`src/rtl/cdb_wb_scheduler_pkg.sv`:
```
// Shared types and default sizing for the CDB writeback scheduler.
// cdb_entry_t is the common payload carried by the RS/ROB/PRF broadcast ports.
package cdb_wb_scheduler_pkg;

  localparam int XLEN        = 32;
  localparam int LOG2_PREGS  = 6;
  localparam int PHYS_W      = LOG2_PREGS;
  localparam int ROB_W       = 6;
  localparam int NUM_SOURCES = 4;
  localparam int CDB_PORTS   = 2;
  localparam int Q_DEPTH     = 2;

  typedef struct packed {
    logic [PHYS_W-1:0] tag;
    logic [XLEN-1:0]   value;
    logic [ROB_W-1:0]  rob_tag;
  } cdb_entry_t;

endpackage

```
`src/rtl/cdb_wb_scheduler_if.sv`:
```
// Writeback source handshake plus CDB broadcast bundle.
// The master side is the execution units / consumers; the scheduler is the slave.
interface cdb_wb_scheduler_if
  import cdb_wb_scheduler_pkg::*;
#(
  parameter int NUM_SOURCES = cdb_wb_scheduler_pkg::NUM_SOURCES,
  parameter int CDB_PORTS   = cdb_wb_scheduler_pkg::CDB_PORTS
);

  logic [NUM_SOURCES-1:0]             src_valid;
  logic [NUM_SOURCES-1:0]             src_ready;
  logic [NUM_SOURCES-1:0][PHYS_W-1:0] src_tag;
  logic [NUM_SOURCES-1:0][XLEN-1:0]   src_value;
  logic [NUM_SOURCES-1:0][ROB_W-1:0]  src_rob_tag;

  logic [CDB_PORTS-1:0]               cdb_valid;
  logic [CDB_PORTS-1:0][PHYS_W-1:0]   cdb_tag;
  logic [CDB_PORTS-1:0][XLEN-1:0]     cdb_value;
  logic [CDB_PORTS-1:0][ROB_W-1:0]    cdb_rob_tag;
  logic                               wb_pending;

  modport master (
    output src_valid, src_tag, src_value, src_rob_tag,
    input  src_ready, cdb_valid, cdb_tag, cdb_value, cdb_rob_tag, wb_pending
  );

  modport slave (
    input  src_valid, src_tag, src_value, src_rob_tag,
    output src_ready, cdb_valid, cdb_tag, cdb_value, cdb_rob_tag, wb_pending
  );

endinterface

```
`src/rtl/cdb_wb_scheduler_queue.sv`:
```
// Shallow per-source writeback FIFO (wb_queue) with flush.
// Pointers wrap naturally because DEPTH is a power of two; count has one extra bit for full.
module cdb_wb_scheduler_queue
  import cdb_wb_scheduler_pkg::*;
#(
  parameter int DEPTH = 2
) (
  input  logic                     clk,
  input  logic                     reset,
  input  logic                     flush_i,
  input  logic                     push_i,
  input  logic                     pop_i,
  input  cdb_entry_t               data_i,
  output cdb_entry_t               data_o,
  output logic [$clog2(DEPTH):0]   count_o,
  output logic                     full_o,
  output logic                     empty_o
);

  localparam int PTR_W = $clog2(DEPTH);

  cdb_entry_t       mem_q [DEPTH];
  logic [PTR_W-1:0] rdPtr_q;
  logic [PTR_W-1:0] wrPtr_q;
  logic [PTR_W:0]   count_q;

  always_ff @(posedge clk) begin
    if (reset || flush_i) begin
      rdPtr_q <= '0;
      wrPtr_q <= '0;
      count_q <= '0;
    end else begin
      if (push_i) wrPtr_q <= wrPtr_q + 1'b1;
      if (pop_i)  rdPtr_q <= rdPtr_q + 1'b1;
      count_q <= count_q + (PTR_W+1)'(push_i) - (PTR_W+1)'(pop_i);
    end
  end

  // Storage needs no reset: a slot is only read after the pointers say it was written.
  always_ff @(posedge clk) begin
    if (push_i) mem_q[wrPtr_q] <= data_i;
  end

  assign data_o  = mem_q[rdPtr_q];
  assign count_o = count_q;
  assign full_o  = (count_q == (PTR_W+1)'(DEPTH));
  assign empty_o = (count_q == '0);

endmodule

```
`src/rtl/cdb_wb_scheduler.sv`:
```
// Per-unit writeback queues feeding CDB_PORTS broadcast ports with round-robin arbitration.
// The scan starts at rrPtr_q and the pointer moves just past the last source granted.
module cdb_wb_scheduler
  import cdb_wb_scheduler_pkg::*;
#(
  parameter int CDB_PORTS   = cdb_wb_scheduler_pkg::CDB_PORTS,
  parameter int NUM_SOURCES = cdb_wb_scheduler_pkg::NUM_SOURCES,
  parameter int Q_DEPTH     = cdb_wb_scheduler_pkg::Q_DEPTH
) (
  input logic                clk,
  input logic                reset,
  input logic                flush,
  cdb_wb_scheduler_if.slave  bus
);

  localparam int SRC_W = (NUM_SOURCES > 1) ? $clog2(NUM_SOURCES) : 1;
  localparam int PORT_W = (CDB_PORTS > 1) ? $clog2(CDB_PORTS) : 1;
  localparam int CNT_W = $clog2(Q_DEPTH) + 1;

  cdb_entry_t             srcEntry [NUM_SOURCES];
  cdb_entry_t             qHead    [NUM_SOURCES];
  logic [CNT_W-1:0]       qCount   [NUM_SOURCES];
  logic [NUM_SOURCES-1:0] qFull;
  logic [NUM_SOURCES-1:0] qEmpty;
  logic [NUM_SOURCES-1:0] srcReady;
  logic [NUM_SOURCES-1:0] push;
  logic [NUM_SOURCES-1:0] grant;

  logic [SRC_W-1:0]       rrPtr_q;
  logic [SRC_W-1:0]       rrPtr_d;
  logic [SRC_W-1:0]       srcIdx;
  logic [SRC_W-1:0]       lastSrc;
  logic [PORT_W-1:0]      portIdx;
  int                     portCnt;

  for (genvar i = 0; i < NUM_SOURCES; i++) begin : g_queue
    assign srcEntry[i] = '{tag: bus.src_tag[i], value: bus.src_value[i], rob_tag: bus.src_rob_tag[i]};

    cdb_wb_scheduler_queue #(.DEPTH(Q_DEPTH)) u_queue (
      .clk     (clk),
      .reset   (reset),
      .flush_i (flush),
      .push_i  (push[i]),
      .pop_i   (grant[i]),
      .data_i  (srcEntry[i]),
      .data_o  (qHead[i]),
      .count_o (qCount[i]),
      .full_o  (qFull[i]),
      .empty_o (qEmpty[i])
    );

    a_countBound : assert property (@(posedge clk) disable iff (reset)
      qCount[i] <= CNT_W'(Q_DEPTH));
  end

  // Ready is from registered occupancy only, so a pop this cycle never frees a slot early.
  assign srcReady       = ~qFull & {NUM_SOURCES{~flush}};
  assign push           = bus.src_valid & srcReady;
  assign bus.src_ready  = srcReady;
  assign bus.wb_pending = |(~qEmpty);

  always_comb begin
    grant           = '0;
    bus.cdb_valid   = '0;
    bus.cdb_tag     = '0;
    bus.cdb_value   = '0;
    bus.cdb_rob_tag = '0;
    portCnt         = 0;
    portIdx         = '0;
    srcIdx          = rrPtr_q;
    lastSrc         = rrPtr_q;
    if (!flush) begin
      for (int k = 0; k < NUM_SOURCES; k++) begin
        srcIdx = SRC_W'((int'(rrPtr_q) + k) % NUM_SOURCES);
        if (!qEmpty[srcIdx] && (portCnt < CDB_PORTS)) begin
          portIdx                  = PORT_W'(portCnt);
          grant[srcIdx]            = 1'b1;
          bus.cdb_valid[portIdx]   = 1'b1;
          bus.cdb_tag[portIdx]     = qHead[srcIdx].tag;
          bus.cdb_value[portIdx]   = qHead[srcIdx].value;
          bus.cdb_rob_tag[portIdx] = qHead[srcIdx].rob_tag;
          lastSrc                  = srcIdx;
          portCnt                  = portCnt + 1;
        end
      end
    end
  end

  always_comb begin
    rrPtr_d = rrPtr_q;
    if (flush) begin
      rrPtr_d = '0;
    end else if (grant != '0) begin
      rrPtr_d = SRC_W'((int'(lastSrc) + 1) % NUM_SOURCES);
    end
  end

  always_ff @(posedge clk) begin
    if (reset) rrPtr_q <= '0;
    else       rrPtr_q <= rrPtr_d;
  end

  a_pushOnlyWhenReady : assert property (@(posedge clk) disable iff (reset)
    (push & ~srcReady) == '0);
  a_oneGrantPerPort : assert property (@(posedge clk) disable iff (reset)
    $countones(grant) == $countones(bus.cdb_valid));
  a_portsPacked : assert property (@(posedge clk) disable iff (reset)
    (bus.cdb_valid & (bus.cdb_valid + 1'b1)) == '0);

endmodule

```
`src/flat_wrapper.sv`:
```
// flat-port wrapper written by rule: the top's interface ports become plain ports
module cdb_wb_scheduler_flat import cdb_wb_scheduler_pkg::*;
#(
  parameter int CDB_PORTS   = cdb_wb_scheduler_pkg::CDB_PORTS,
  parameter int NUM_SOURCES = cdb_wb_scheduler_pkg::NUM_SOURCES,
  parameter int Q_DEPTH     = cdb_wb_scheduler_pkg::Q_DEPTH
)
  (clk, reset, flush, bus_src_valid, bus_src_tag, bus_src_value, bus_src_rob_tag, bus_src_ready, bus_cdb_valid, bus_cdb_tag, bus_cdb_value, bus_cdb_rob_tag, bus_wb_pending);
  cdb_wb_scheduler_if #(.NUM_SOURCES(NUM_SOURCES), .CDB_PORTS(CDB_PORTS)) bus_i ();
  input logic clk;
  input logic reset;
  input logic flush;
  input wire logic [$bits(bus_i.src_valid)-1:0] bus_src_valid;
  input wire logic [$bits(bus_i.src_tag)-1:0] bus_src_tag;
  input wire logic [$bits(bus_i.src_value)-1:0] bus_src_value;
  input wire logic [$bits(bus_i.src_rob_tag)-1:0] bus_src_rob_tag;
  output wire logic [$bits(bus_i.src_ready)-1:0] bus_src_ready;
  output wire logic [$bits(bus_i.cdb_valid)-1:0] bus_cdb_valid;
  output wire logic [$bits(bus_i.cdb_tag)-1:0] bus_cdb_tag;
  output wire logic [$bits(bus_i.cdb_value)-1:0] bus_cdb_value;
  output wire logic [$bits(bus_i.cdb_rob_tag)-1:0] bus_cdb_rob_tag;
  output wire logic [$bits(bus_i.wb_pending)-1:0] bus_wb_pending;
  assign bus_i.src_valid = bus_src_valid;
  assign bus_i.src_tag = bus_src_tag;
  assign bus_i.src_value = bus_src_value;
  assign bus_i.src_rob_tag = bus_src_rob_tag;
  assign bus_src_ready = bus_i.src_ready;
  assign bus_cdb_valid = bus_i.cdb_valid;
  assign bus_cdb_tag = bus_i.cdb_tag;
  assign bus_cdb_value = bus_i.cdb_value;
  assign bus_cdb_rob_tag = bus_i.cdb_rob_tag;
  assign bus_wb_pending = bus_i.wb_pending;
  cdb_wb_scheduler #(.CDB_PORTS(CDB_PORTS), .NUM_SOURCES(NUM_SOURCES), .Q_DEPTH(Q_DEPTH)) u_core (.clk(clk), .reset(reset), .flush(flush), .bus(bus_i));
endmodule
```
`config.mk`:
```
export PLATFORM = ihp-sg13g2
export DESIGN_NAME = cdb_wb_scheduler_flat
export DESIGN_NICKNAME = d
export VERILOG_FILES = /design/src/rtl/cdb_wb_scheduler_pkg.sv /design/src/rtl/cdb_wb_scheduler_if.sv /design/src/rtl/cdb_wb_scheduler_queue.sv /design/src/rtl/cdb_wb_scheduler.sv /design/src/flat_wrapper.sv
export SDC_FILE = /design/constraint.sdc
export NUM_CORES = 1
export LEC_CHECK = 0
export BUFFER_PORTS_ARGS = -buffer_cell sg13g2_buf_2
export CORE_MARGIN = 20
export CORE_UTILIZATION = 50
export CTS_CLUSTER_SIZE = 4
export DETAILED_ROUTE_END_ITERATION = 8
export HOLD_SLACK_MARGIN = 0.12
export PLACE_DENSITY = 0.71
export SLEW_MARGIN = 20
export SYNTH_ARGS = -nofsm -noshare
export SYNTH_HDL_FRONTEND = slang
export SYNTH_SLANG_ARGS = --single-unit
```
`constraint.sdc`:
```
create_clock -name clk -period 3.7 [get_ports clk]
set_input_delay 0.555 -clock clk [delete_from_list [all_inputs] [get_ports clk]]
set_output_delay 0.555 -clock clk [all_outputs]
set_load 0.05 [all_outputs]
```
# Yosys cells after proc, flatten, opt, wreduce, memory -nomap -nowiden
# Memories as Yosys holds them, arrays and structs flattened. A register that Yosys moved wholly into a read port is not among the register bits.
# Index checks and enable logic that the tools add are counted.
[word_totals]
mem_bits_ro = 0
word_cells = 221
input_bits = 183
latch_bits = 0
ram_bits = 352
regBits = 18
n_memories = 4
[mem_list]
columns = ["memory", "words", "width", "rd", "rd_clocked_by_memory_dff", "write_ports", "line", "rtl"]
rows = [
  ["u_core.g_queue[0].u_queue.mem_q", 2, 44, 1, 1, 1, "cdb_wb_scheduler_queue.sv:22", "cdb_entry_t mem_q [DEPTH];"],
  ["u_core.g_queue[1].u_queue.mem_q", 2, 44, 1, 1, 1, "cdb_wb_scheduler_queue.sv:22", ""],
  ["u_core.g_queue[2].u_queue.mem_q", 2, 44, 1, 1, 1, "cdb_wb_scheduler_queue.sv:22", ""],
  ["u_core.g_queue[3].u_queue.mem_q", 2, 44, 1, 1, 1, "cdb_wb_scheduler_queue.sv:22", ""],
]
[classes]
bitwise_logic = 15
n_eq_ne = 4
shifts = 0
order_cmp = 21
n_mux = 121
addsub = 22
n_div = 0
n_reduce_logical = 21
multipliers = 0
[op_table]
columns = ["cell", "count"]
rows = [
  ["64-bit 2-to-1 mux", 6],
  ["44-bit binary-select mux with 2-bit select", 4],
  ["44-bit 2-to-1 mux", 8],
  ["32-bit 2-to-1 mux", 10],
  ["64-bit bitwise mux", 3],
  ["12-bit 2-to-1 mux", 12],
  ["32-bit demux with 1-bit select", 3],
  ["32-bit by 3-bit less-than comparator with 1-bit output (second input constant)", 3],
  ["12-bit bitwise mux", 6],
  ["32-bit by 2-bit adder with 32-bit output (second input constant)", 2],
  ["6-bit 2-to-1 mux", 7],
  ["4-bit 2-to-1 mux", 8],
  ["1-bit 2-to-1 mux", 30],
  ["2-bit 2-to-1 mux", 10],
  ["6-bit demux with 1-bit select", 3],
  ["3-bit greater-or-equal comparator (second input constant)", 4],
  ["2-bit by 3-bit less-than comparator with 1-bit output (second input constant)", 4],
  ["2-bit NOT with 3-bit output", 4],
  ["4-bit OR", 3],
  ["1-bit logical AND", 10],
  ["1-bit adder (second input constant)", 8],
  ["2-bit by 1-bit adder with 2-bit output", 4],
  ["4-bit AND", 2],
  ["1-bit binary-select mux with 2-bit select", 4],
  ["19 further kinds", 46],
]

# Depth between registers and ports, before layout
# Gate-level depths: netlist (run 1).
[logic_depth]
depth_word = 20
ltp_mapped = 13

# Modules after synthesis
# From an unflattened synthesis (run 1), not the netlist that was laid out.
[unflattened]
cells_unflattened = 2095
hier_area_um2 = 43400.8
[by_module_without_submodules]
columns = ["mod", "seq_area_each_um2", "cells_per_inst", "area_per_inst_um2", "n_inst"]
rows = [
  ["cdb_wb_scheduler_queue", 4556.0, 261, 7660.4, 4],
  ["cdb_wb_scheduler", 98.0, 1051, 12759.4, 1],
]

# Worst setup path before layout (run 1)
# Ideal clock, no wire load.
[synth_timing]
path_kind = "input to output"
start = "input port flush"
end = "output port bus_cdb_valid[1]"
required_time_ps = 3145
arrival_time_ps = 1692
stages = 5
path_buffers = 4
path_slack_ps = 1453
cell_sequence = "buf_1 buf_4 buf_1 buf_1 nor4_1"
[synth_between]
elab_chain_len = 1
[synth_lines]
columns = ["item", "line", "rtl"]
rows = [
  ["from (decl)", "flat_wrapper.sv:12", "input logic flush;"],
  ["2-bit 2-to-1 mux", "cdb_wb_scheduler.sv:72", "if (!flush) begin"],
  ["to (decl)", "flat_wrapper.sv:18", "output wire logic [$bits(bus_i.cdb_valid)-1:0] bus_cdb_valid;"],
]
# Every way passes these cells.

# Final worst setup path (run 1)
[layout_timing]
start = "register u_core.rrPtr_q[0]"
end = "output port bus_cdb_value[36]"
[layout_between]
elab_chain_len = 19
[layout_lines]
columns = ["item", "line", "rtl"]
rows = [
  ["from (decl)", "cdb_wb_scheduler.sv:29", "logic [SRC_W-1:0] rrPtr_q;"],
  ["from (signal assigned)", "cdb_wb_scheduler.sv:100", "else rrPtr_q <= rrPtr_d;"],
  ["branches (longest 17 deep; another with 32-bit by 3-bit less-than comparator with 1-bit output)", "-", ""],
  ["64-bit 2-to-1 mux (*)", "cdb_wb_scheduler.sv:75", "if (!qEmpty[srcIdx] && (portCnt < CDB_PORTS)) begin"],
  ["64-bit 2-to-1 mux (*)", "cdb_wb_scheduler.sv:72", ""],
  ["to (decl)", "flat_wrapper.sv:20", "output wire logic [$bits(bus_i.cdb_value)-1:0] bus_cdb_value;"],
]
# Mark *: on every way between the ends. The select of a mux whose other input is x is not followed.

==> key figures, run 1 <==
Run status
  – Run status: finished with violations
  – Failing checks: fanout limit

Yosys
  – Cell count after synthesis: 2,178
  – Warning count from the yosys run: 1
  – Synthesized area: 0.0431 mm²
  – Yosys cell types: 39
  – Yosys top cell area share: 42.5%
  – Fraction of the yosys area taken by sequential cells: 42.5%
  – Syn avg cell area: 19.8 µm²
  – Area leader, netlist: sg13g2_dfrbpq_1
  – Cell types with the largest area share after synthesis: sg13g2_dfrbpq_1, sg13g2_mux2_1, sg13g2_a221oi_1
  – Number of storage elements in the synthesis netlist: 374

Layout
  – Fill cell total of the finished layout: 4,081
  – Total number of nets in the final design: 3,168
  – Count of inserted antenna diode cells: 0
  – Most frequent cells in the layout: sg13g2_mux2_1, sg13g2_dfrbpq_1, sg13g2_tiehi
  – Area Overhead vs Synth: 21.8%
  – Share of final-layout standard cells stronger than drive strength 1: 14.8%
  – Multi-input gate area in the final layout: 0.0217 mm²
  – Leading cell type in the layout, fill and taps excluded: sg13g2_mux2_1
  – Sequential cell area: 0.0183 mm²

STA
  – Setup TNS: 0 ns
  – RSZ-0062 raised after global routing: no
  – Max Clock Freq: 292 MHz
  – Share of the clock period used by the worst path: 92.6%
  – Worst Hold Slack: 0.313 ns
  – Number of hold violations in the final report: 0
  – Count of final setup violators: 0
  – Maximum clock skew at final layout: 0.0113 ns
  – Tmin final: 3.43 ns
  – Number of max-fanout violations in the final report: 1
  – Pin slew with the least headroom to its limit: 0.920 ns
  – Worst slew margin relative to its limit: 63.3%
  – Max-slew violations: 0

Global route
  – Largest net degree at the start of global routing: 17
  – First-pass GRT wire length: 158,000 µm
  – Total grt overflow: 0
  – Global-route usage over all layers: 12.5%
  – Via count of the first global-routing pass: 20,000
  – Antenna violations before repair: 0

Clock tree
  – Count of H-tree levels built during CTS: 4
  – TritonCTS sink count: 374
  – Clock Pin Slew Worst Setup and Hold Paths: 0.02 ns
  – Clock insertion delay at the later pin of the skew report: 0.34 ns
  – Clock root buffer: sg13g2_buf_16
  – CTS Hold Bufs: 0
  – CTS buffer count: 111
  – Number of resized instances in the post-cts repair step: 0
  – Setup repair bufs after CTS: 0
  – Clock Tree Buf Depth: 3
  – Clock tree from TritonCTS: built

Drt
  – Mean number of vias per cell: 6.56
  – Routed wire length: 108,000 µm
  – Detail-routed net length per standard cell: 36.3 µm
  – Count of unresolved DRC violations after routing: 0
  – Metal4 WL: 5620 µm
  – Post-detailed-route count of antenna-violating nets: 0
  – Number of violations reported at the end of detailed-routing iteration 0: 1,192
  – First-pass iteration count of the detailed router: 5
  – Detailed-route via count: 19,600
  – Routed wl Metal3: 51,900 µm
  – Metal2 Wirelength: 50,500 µm

Setup path
  – Delay of the slowest cell on the worst path: 0.74 ns
  – Most frequent cell on the critical path: sg13g2_buf_1
  – CP Data Required Time: 3.14 ns
  – Critical path type: flop to primary output
  – Master of the slowest instance on the critical path: sg13g2_nor4_1
  – Crit-path cells: buf_1, buf_1, nor3_2, nor4_1, or2_1, buf_1, a22oi_1, a21oi_1, buf_2
  – Number of buffer and inverter stages on the critical path: 4
  – Worst path top cell family by delay: simple AND/OR/NAND/NOR gates
  – Crit path launch type: flop
  – Data arrival at the endpoint of the critical path: 2.87 ns
  – Worst setup EP type: primary output
  – Critical path fanouts, max: 8

Die
  – IO Count: 278
  – Initial Util: 51.2%
  – FP Rows: 76
  – Die H: 334 µm
  – Die ar.: 0.111 mm²
  – Chip Width: 334 µm
  – CORE AREA: 0.0843 mm²
  – Tap Cells: 0

Power and ir drop
  – Standby leakage power: 2.40 µW
  – Peak supply drop: 0.0182 V
  – Power Dens Cells: 298 mW/mm²

Job
  – Number of violations of the max-capacitance limit: 0

Placed design
  – Routability congestion estimate from global placement: 0.564
  – Port bufs: 277
  – HPWL after detailed placement: 87,300 µm

Hold path
  – Worst min path class: flop to flop
## synthesized netlist by cell type
| cell | number |
|---|---|
| sg13g2_mux2_1 | 725 |
| sg13g2_dfrbpq_1 | 374 |
| sg13g2_a21oi_1 | 152 |
| sg13g2_a22oi_1 | 119 |
| sg13g2_a221oi_1 | 112 |
| sg13g2_nand2_1 | 92 |
| sg13g2_buf_2 | 85 |
| sg13g2_nor2_1 | 84 |
| sg13g2_buf_1 | 56 |
| sg13g2_nor2b_1 | 45 |
| sg13g2_buf_4 | 42 |
| sg13g2_o21ai_1 | 36 |
| sg13g2_buf_8 | 35 |
| sg13g2_and2_1 | 32 |
| sg13g2_nand3_1 | 31 |
| sg13g2_or2_1 | 25 |
| sg13g2_a21o_1 | 22 |
| sg13g2_a21oi_2 | 20 |
| sg13g2_xnor2_1 | 16 |
| sg13g2_nor4_1 | 14 |
| sg13g2_inv_1 | 11 |
| sg13g2_buf_16 | 8 |
| sg13g2_nor3_1 | 8 |
| sg13g2_nor2_2 | 5 |
| sg13g2_xor2_1 | 5 |
| sg13g2_and3_1 | 4 |
| sg13g2_nand2b_1 | 4 |
| sg13g2_nand4_1 | 3 |
| sg13g2_nand3b_1 | 2 |
| sg13g2_nor3_2 | 2 |
| sg13g2_a21o_2 | 1 |
| sg13g2_and2_2 | 1 |
| sg13g2_mux2_2 | 1 |
| sg13g2_mux4_1 | 1 |
| sg13g2_nand2_2 | 1 |
| sg13g2_nor4_2 | 1 |
| sg13g2_or2_2 | 1 |
| sg13g2_or3_1 | 1 |
| sg13g2_tiehi | 1 |
## path summary, 6_finish.rpt
kind                                     startpoint                                      to  slack (ns)  cells past startpoint
max                               u_core.rrPtr_q[0]                       bus_cdb_value[36]        0.27                      9
min          u_core.g_queue[0].u_queue.mem_q[1][41]  u_core.g_queue[0].u_queue.mem_q[1][41]        0.31                      1
max reg2reg    u_core.g_queue[3].u_queue.count_o[0]  u_core.g_queue[3].u_queue.mem_q[0][37]        1.54                      8
min reg2reg  u_core.g_queue[0].u_queue.mem_q[1][41]  u_core.g_queue[0].u_queue.mem_q[1][41]        0.31                      1
## worst register-to-register path: stages (launching register included)
cell and delay (ns):
sg13g2_dfrbpq_1 0.22, sg13g2_buf_1 0.15, sg13g2_nor2b_1 0.07, sg13g2_nor2_1 0.11
sg13g2_nand2_1 0.17, sg13g2_nor2_1 0.63, sg13g2_buf_4 0.33, sg13g2_buf_2 0.17
sg13g2_mux2_1 0.19
## sequential cells by signal, indices dropped and copies added (netlist names), named ones only
| signal | cells |
|---|---|
| u_core.g_queue.u_queue.rdPtr_q | 4 |
| u_core.g_queue.u_queue.mem_q | 352 |
| u_core.g_queue.u_queue.count_o | 8 |
| u_core.rrPtr_q | 2 |
| u_core.g_queue.u_queue.wrPtr_q | 4 |
## cells by family after synthesis
group	share of synthesized area [%]
other	0.0168
muxes	30.7
AOI/OAI and AO/OA	12.1
DFF	42.5
and+or+nand+nor	6.98
buffers and inverters	7.04
xor gates and xnor gates	0.707
## final cells by class
type	instances	share of cell area [%]
clock buffers	113	9.76
clock inverters	1	0.0138
inverters	11	0.114
multi-input cells	1566	41.4
flip-flops and latches	374	34.9
tie cells	374	5.17
repair buffers	547	8.63
## through the flow
step	utilization, %	power, µW	cells	area [µm²]	worst slack [ns]
6_report	62.3	15700	2986	52500	0.274
5_1_grt	62.3	16100	2986	52500	0.0683
4_1_cts	62.3	15600	2986	52500	0.231
3_5_place_dp	56.2	9560	2872	47400	0.655
3_3_place_gp	56.2	9460	2872	47400	0.682
2_1_floorplan	-	8860	2551	45800	1.45
## report_power, final
group	internal, µW	switching, µW
Sequential	6530	287
Clock	4410	1650
Combinational	1280	1500
## metal layers
metal | share of wire (%) | track usage, % | vias to the layer above
Metal1 | - | - | 9612
Metal2 | 47 | 28.4 | 9065
Metal3 | 48 | 21.7 | 890
Metal4 | 5.2 | 0.418 | 33
Metal5 | 0.32 | 0.0458 | -
Note: power is estimated with default switching activity, not from simulation.
==> inputs of run 2 (changes only) <==
--- a/config.mk
+++ b/config.mk
@@ -12,6 +12,7 @@
 export DETAILED_ROUTE_END_ITERATION = 8
 export HOLD_SLACK_MARGIN = 0.12
 export PLACE_DENSITY = 0.71
+export SETUP_SLACK_MARGIN = 0.5
 export SLEW_MARGIN = 20
 export SYNTH_ARGS = -nofsm -noshare
 export SYNTH_HDL_FRONTEND = slang
==> run 2 against run 1 <==
The run still ends with fanout limit unresolved. Global-route usage about the same. Final cell count up 0.67%. Non-clock buffer count grew 20. Maximum frequency rose by 11%. Worst hold slack got worse by 0.00077 ns. Sequential share of layout area decreased by 0.18 points. Die area did not move. Utilization rose by 0.32 points. Sequential power hardly changed. Register-to-register slack hardly changed. Via count is 0.51% higher.
==> key figures, run 2 (synthesis results as in run 1) <==
Placed design
  – Placed insts: 2,872 (unchanged)
  – Routability congestion estimate from global placement: 0.564 (unchanged)
  – HPWL after detailed placement: 87,300 µm (unchanged)
  – Area after detailed placement: 0.0474 mm² (unchanged)
  – Port bufs: 277 (unchanged)
  – Dpl ws: 0.655 ns (unchanged)

Setup path
  – Critical path fanouts, max: 8 (unchanged)
  – Crit-path cells: buf_1, buf_2, nor3_2, nand2_1, o21ai_1, buf_2, mux2_2, buf_1, buf_1, a22oi_1, a21o_1, a21oi_1, buf_2
  – Crit path launch type: flop
  – Critical path type: flop to primary output
  – Master of the slowest instance on the critical path: sg13g2_buf_2
  – CP startpoint: u_core.rrPtr_q[0]
  – Delay of the slowest cell on the worst path: 0.22 ns (-0.52 ns)
  – CP Data Required Time: 3.14 ns (about the same)
  – Data arrival at the endpoint of the critical path: 2.52 ns (-0.35 ns)
  – Launching point of the worst reg2reg path: u_core.g_queue[3].u_queue.count_o[0]
  – Worst setup EP type: primary output
  – Setup slack of the most critical reg-to-reg path: 1.53 ns (about the same)

Layout
  – Flip-flop count of the largest register after layout: 352 (unchanged)
  – Multi-input gate area in the final layout: 0.0218 mm² (about the same)
  – Top reg by flops: u_core.g_queue.u_queue.mem_q
  – Post-route non-filler standard cell count: 3,006 (+0.67%)
  – Sequential cell area: 0.0183 mm² (unchanged)
  – Cell area after layout: 0.0528 mm² (+0.51%)
  – Count of inserted antenna diode cells: 0 (unchanged)
  – Most frequent cells in the layout: sg13g2_mux2_1, sg13g2_dfrbpq_1, sg13g2_tiehi
  – Share of final-layout standard cells stronger than drive strength 1: 15.9% (+1.1 points)
  – Leading cell type in the layout, fill and taps excluded: sg13g2_mux2_1
  – Area Overhead vs Synth: 22.4%
  – Fill cell total of the finished layout: 4,065 (-0.39%)
  – Total number of nets in the final design: 3,188 (+0.63%)

Clock tree
  – CTS Hold Bufs: 0 (unchanged)
  – Clock root buffer: sg13g2_buf_16
  – Count of H-tree levels built during CTS: 4 (unchanged)
  – Clock tree from TritonCTS: built
  – TritonCTS sink count: 374 (unchanged)
  – Clock Pin Slew Worst Setup and Hold Paths: 0.02 ns (about the same)
  – CTS buffer count: 111 (unchanged)
  – Clock Tree Buf Depth: 3 (unchanged)
  – Clock insertion delay at the later pin of the skew report: 0.34 ns (about the same)

STA
  – Number of max-fanout violations in the final report: 1 (unchanged)
  – Tmin final: 3.07 ns (-0.352 ns)
  – Max-slew violations: 0 (unchanged)
  – RSZ-0062 raised after global routing: yes
  – Maximum clock skew at final layout: 0.0112 ns (-0.000142 ns)
  – Number of hold violations in the final report: 0 (unchanged)
  – Setup TNS: 0 ns (unchanged)
  – Smallest setup slack after layout: 0.626 ns (+0.352 ns)
  – Count of final setup violators: 0 (unchanged)
  – Max Clock Freq: 325 MHz (+11%)
  – Worst slew margin relative to its limit: 69.4% (+6.1 points)
  – Share of the clock period used by the worst path: 83.1% (-9.5 points)
  – Pin slew with the least headroom to its limit: 0.767 ns (-0.153 ns)

Power and ir drop
  – Peak supply drop: 0.0182 V (about the same)
  – Power Dens Cells: 297 mW/mm² (-0.34%)
  – Standby leakage power: 2.39 µW (-0.44%)
  – Final Power: 15,700 µW (+0.17%)

Drt
  – First-pass iteration count of the detailed router: 5 (unchanged)
  – Routed wire length: 109,000 µm (+0.29%)
  – Mean number of vias per cell: 6.55 (-0.16%)
  – Post-detailed-route count of antenna-violating nets: 0 (unchanged)
  – Number of violations reported at the end of detailed-routing iteration 0: 1,271 (+6.6%)
  – Count of unresolved DRC violations after routing: 0 (unchanged)
  – Detailed-route via count: 19,700 (+0.51%)
  – Detail-routed net length per standard cell: 36.2 µm (-0.38%)

Die
  – Chip Width: 334 µm (unchanged)
  – CORE AREA: 0.0843 mm² (unchanged)
  – IO Count: 278 (unchanged)
  – Initial Util: 51.2% (unchanged)
  – Die H: 334 µm (unchanged)
  – FP Rows: 76 (unchanged)
  – Die ar.: 0.111 mm² (unchanged)
  – Tap Cells: 0 (unchanged)

Job
  – Number of violations of the max-capacitance limit: 0 (unchanged)

Global route
  – Global-route usage over all layers: 12.5% (+0.031 points)
  – First-pass GRT wire length: 158,000 µm (+0.21%)
  – Total grt overflow: 0 (unchanged)
  – Via count of the first global-routing pass: 20,100 (+0.23%)
  – Antenna violations before repair: 0 (unchanged)
  – Largest net degree at the start of global routing: 17 (unchanged)

Hold path
  – Worst hold start: u_core.g_queue[0].u_queue.mem_q[1][41]
  – Worst min path class: flop to flop

Run status
  – Run status: finished with violations
  – Failing checks: fanout limit
==> run 2: cell types whose count changed in the layout (fill, tap and decap cells not counted), moves of 2 or more <==
cell / before / now
sg13g2_buf_1: 252 / 242
sg13g2_buf_2: 292 / 315
sg13g2_buf_4: 2 / 8
sg13g2_mux2_1: 725 / 723
sg13g2_mux2_2: 1 / 3
==> run 2: power by group <==
part	switching, µW	internal (µW)
combinational	1500	1300
clock	1650	4410
sequential	286	6530
==> run 2: final timing paths <==
path | end | cells after the start
worst max-delay path | bus_cdb_value[15] | 13
worst min-delay path | u_core.g_queue[0].u_queue.mem_q[1][41] | 1
worst max register to register | u_core.g_queue[3].u_queue.mem_q[0][37] | 8
worst min register to register | u_core.g_queue[0].u_queue.mem_q[1][41] | 1
==> run 2: critical path: cells and delay by family, from the launching register on <==
| kind | cells | cell delay [ns] |
|---|---|---|
| and+or+nand+nor | 2 | 0.24 |
| DFF | 1 | 0.17 |
| AOI/OAI and AO/OA | 4 | 0.52 |
| buffers and inverters | 6 | 1.06 |
| muxes | 1 | 0.18 |
==> run 2: what timing repair did <==
action                                  in CTS  in global routing
resized for setup                            9                 27
endpoints found under the setup margin      79                 63
setup buffers                               11                  9
pin swaps                                    6                  9
==> run 2: layout make-up <==
| cell class | instances | share of cell area, % |
|---|---|---|
| inverter | 11 | 0.113 |
| clock inverter | 1 | 0.0138 |
| tie | 374 | 5.14 |
| multi-input combinational | 1566 | 41.2 |
| timing repair buffer | 567 | 9.05 |
| clock buffer | 113 | 9.71 |
| sequential | 374 | 34.7 |
==> run 2: per-stage QoR <==
| stage | hold WS (ns) | utilization, % |
|---|---|---|
| floorplan | 0.297 | - |
| global placement | 0.307 | 56.2 |
| detailed placement | 0.308 | 56.2 |
| CTS | 0.315 | 62.4 |
| global route | 0.322 | 62.6 |
| finish | 0.312 | 62.6 |
==> run 2: metal layers <==
layer / vias up / track usage [%] / routed length (µm)
Metal5: - / 0.0458 / 376
Metal4: 36 / 0.486 / 5740
Metal2: 9087 / 28.4 / 50700
Metal3: 923 / 21.7 / 51900
Metal1: 9654 / - / -
==> inputs of run 3 (changes only) <==
==> constraint.sdc (replaced) <==
create_clock -name clk -period 2.9 [get_ports clk]
set_input_delay 0.435 -clock clk [delete_from_list [all_inputs] [get_ports clk]]
set_output_delay 0.435 -clock clk [all_outputs]
set_load 0.05 [all_outputs]
==> run 3 against run 2 <==
The run still ends with fanout limit unresolved. Via count grew 3.2%. Worst setup slack worse by 0.32 ns. Critical endpoint is now bus_cdb_value[22]. Sequential cell count is the same. Sequential power up 28%. Largest cell class unchanged. First-iteration DRC count is 17% higher. Combinational power is 45% higher. Clock power rose by 28%. Die area is the same. Power up 31%. Clock skew rose by 0.0082 ns. Utilization increased by 4.7 points. Routed wire length grew 4.8%.
==> key figures, run 3 (synthesis results as in run 1) <==
Run status
  – Run status: finished with violations
  – Failing checks: fanout limit

Setup path
  – Launching point of the worst reg2reg path: u_core.g_queue[1].u_queue.count_o[0]
  – CP Data Required Time: 2.47 ns (-0.67 ns)
  – Crit path launch type: flop
  – Critical path type: flop to primary output
  – Worst setup EP type: primary output
  – Data arrival at the endpoint of the critical path: 2.16 ns (-0.36 ns)
  – CP startpoint: u_core.g_queue[2].u_queue.count_o[1]
  – Critical path fanouts, max: 6 (-2)

STA
  – Setup TNS: 0 ns (unchanged)
  – RSZ-0062 raised after global routing: yes
  – Worst slew margin relative to its limit: 78.7% (+9.3 points)
  – Number of hold violations in the final report: 0 (unchanged)
  – Pin slew with the least headroom to its limit: 0.534 ns (-0.233 ns)
  – Share of the clock period used by the worst path: 89.5%
  – Number of max-fanout violations in the final report: 1 (unchanged)
  – Max-slew violations: 0 (unchanged)
  – Tmin final: 2.60 ns
  – Max Clock Freq: 385 MHz
  – Maximum clock skew at final layout: 0.0194 ns (+0.00824 ns)
  – Worst Hold Slack: 0.285 ns (-0.0265 ns)
  – Count of final setup violators: 0 (unchanged)

Hold path
  – Worst min path class: input port to flop
  – Worst hold start: bus_src_tag[22]

Die
  – Initial Util: 51.2% (unchanged)
  – Tap Cells: 0 (unchanged)
  – Die H: 334 µm (unchanged)
  – Chip Width: 334 µm (unchanged)
  – CORE AREA: 0.0843 mm² (unchanged)
  – Die ar.: 0.111 mm² (unchanged)
  – IO Count: 278 (unchanged)
  – FP Rows: 76 (unchanged)

Layout
  – Total number of nets in the final design: 3,273 (+2.7%)
  – Fill cell total of the finished layout: 3,650 (-10%)
  – Top reg by flops: u_core.g_queue.u_queue.mem_q
  – Share of final-layout standard cells stronger than drive strength 1: 23.6% (+7.8 points)
  – Count of inserted antenna diode cells: 0 (unchanged)
  – Leading cell type in the layout, fill and taps excluded: sg13g2_mux2_1
  – Flip-flop count of the largest register after layout: 352 (unchanged)
  – Post-route non-filler standard cell count: 3,091 (+2.8%)
  – Most frequent cells in the layout: sg13g2_mux2_1, sg13g2_tiehi, sg13g2_dfrbpq_1
  – Share of the core filled with cells: 67.3% (+4.7 points)
  – Area Overhead vs Synth: 31.6%
  – Cell area after layout: 0.0567 mm² (+7.5%)

Clock tree
  – TritonCTS sink count: 374 (unchanged)
  – Clock Pin Slew Worst Setup and Hold Paths: 0.02 ns (about the same)
  – CTS buffer count: 111 (unchanged)
  – Count of H-tree levels built during CTS: 4 (unchanged)
  – Clock insertion delay at the later pin of the skew report: 0.35 ns (about the same)
  – CTS Hold Bufs: 0 (unchanged)
  – Clock tree from TritonCTS: built
  – Clock root buffer: sg13g2_buf_16
  – Clock Tree Buf Depth: 3 (unchanged)

Placed design
  – Area after detailed placement: 0.0476 mm² (+0.49%)
  – Placed insts: 2,892 (+0.70%)
  – Port bufs: 277 (unchanged)
  – Routability congestion estimate from global placement: 0.576 (+2.2%)
  – HPWL after detailed placement: 87,700 µm (+0.43%)

Global route
  – Largest net degree at the start of global routing: 17 (unchanged)
  – Via count of the first global-routing pass: 20,800 (+3.5%)
  – Total grt overflow: 0 (unchanged)
  – First-pass GRT wire length: 165,000 µm (+4.4%)
  – Antenna violations before repair: 0 (unchanged)
  – Global-route usage over all layers: 13.0% (+0.48 points)

Drt
  – Metal4 WL: 7760 µm (+35%)
  – First-pass iteration count of the detailed router: 6 (+1)
  – Post-detailed-route count of antenna-violating nets: 0 (unchanged)
  – Detailed-route via count: 20,300 (+3.2%)
  – Mean number of vias per cell: 6.58 (+0.33%)
  – Metal2 Wirelength: 53,800 µm (+6.3%)
  – Routed wl Metal3: 52,000 µm (+0.18%)
  – Detail-routed net length per standard cell: 36.8 µm (+1.9%)
  – Count of unresolved DRC violations after routing: 0 (unchanged)
  – Number of violations reported at the end of detailed-routing iteration 0: 1,492 (+17%)
  – Routed wire length: 114,000 µm (+4.8%)

Power and ir drop
  – Peak supply drop: 0.0238 V (+31%)
  – Power Dens Cells: 362 mW/mm² (+22%)
  – Standby leakage power: 2.29 µW (-4.1%)

Job
  – Number of violations of the max-capacitance limit: 0 (unchanged)
-- run 3: cell count changes in the layout (fill, tap and decap cells not counted), sizes merged --
| cell | before | now |
|---|---|---|
| buf | 680 | 765 |
-- run 3: metal layers --
layer / GRT usage (%) / share of wire, % / up-vias
Metal1: - / - / 9849
Metal2: 30.2 / 47 / 9369
Metal3: 21.6 / 46 / 1068
Metal4: 1.10 / 6.8 / 38
Metal5: 0 / 0.23 / -
-- run 3: worst paths after layout --
check                                                end  slack [ns]  depth (start not counted)
hold reg to reg   u_core.g_queue[0].u_queue.mem_q[0][41]        0.31                          1
setup reg to reg   u_core.g_queue[1].u_queue.mem_q[1][1]        1.01                          8
hold / removal    u_core.g_queue[3].u_queue.mem_q[0][42]        0.29                          2
setup / recovery                       bus_cdb_value[22]        0.30                         11
-- run 3: final cells by class --
class,count,area (µm²),area share [%]
Clock inverter,1,7.26,0.0128
Inverter,11,67.1,0.118
Tie cell,374,2710,4.79
Clock buffer,113,5130,9.04
Timing Repair Buffer,652,8130,14.3
Multi-Input combinational cell,1566,22300,39.4
Sequential cell,374,18300,32.3
-- run 3: worst max-delay path, cell delays in order (launching register included) --
cell and delay (ns):
sg13g2_dfrbpq_2 0.20, sg13g2_buf_2 0.11, sg13g2_nor4_2 0.13, sg13g2_buf_2 0.14, sg13g2_nand4_1 0.15, sg13g2_o21ai_1 0.12, sg13g2_buf_8 0.15, sg13g2_buf_16 0.08
sg13g2_buf_16 0.06, sg13g2_a22oi_1 0.08, sg13g2_a221oi_1 0.36, sg13g2_buf_4 0.24
-- run 3: repair_timing --
item                       4_1_cts  5_1_grt
setup buffers                   54       31
resized for setup              420      123
setup endpoints to repair       88       88
pin swaps                       67       68
-- run 3: where the power goes --
group	switching, µW	total (µW)	internal (µW)
sequential	380	8720	8340
clock	2120	7760	5630
combinational	2060	4050	1990
total	4560	20500	16000
-- run 3: metrics by stage --
step                      power (µW)  setup slack [ns]
after floorplan                11300             0.794
after global placement         12100             0.391
after detailed placement       12200             0.320
after CTS                      20300             0.324
after global routing           21100             0.115
final                          20500             0.303
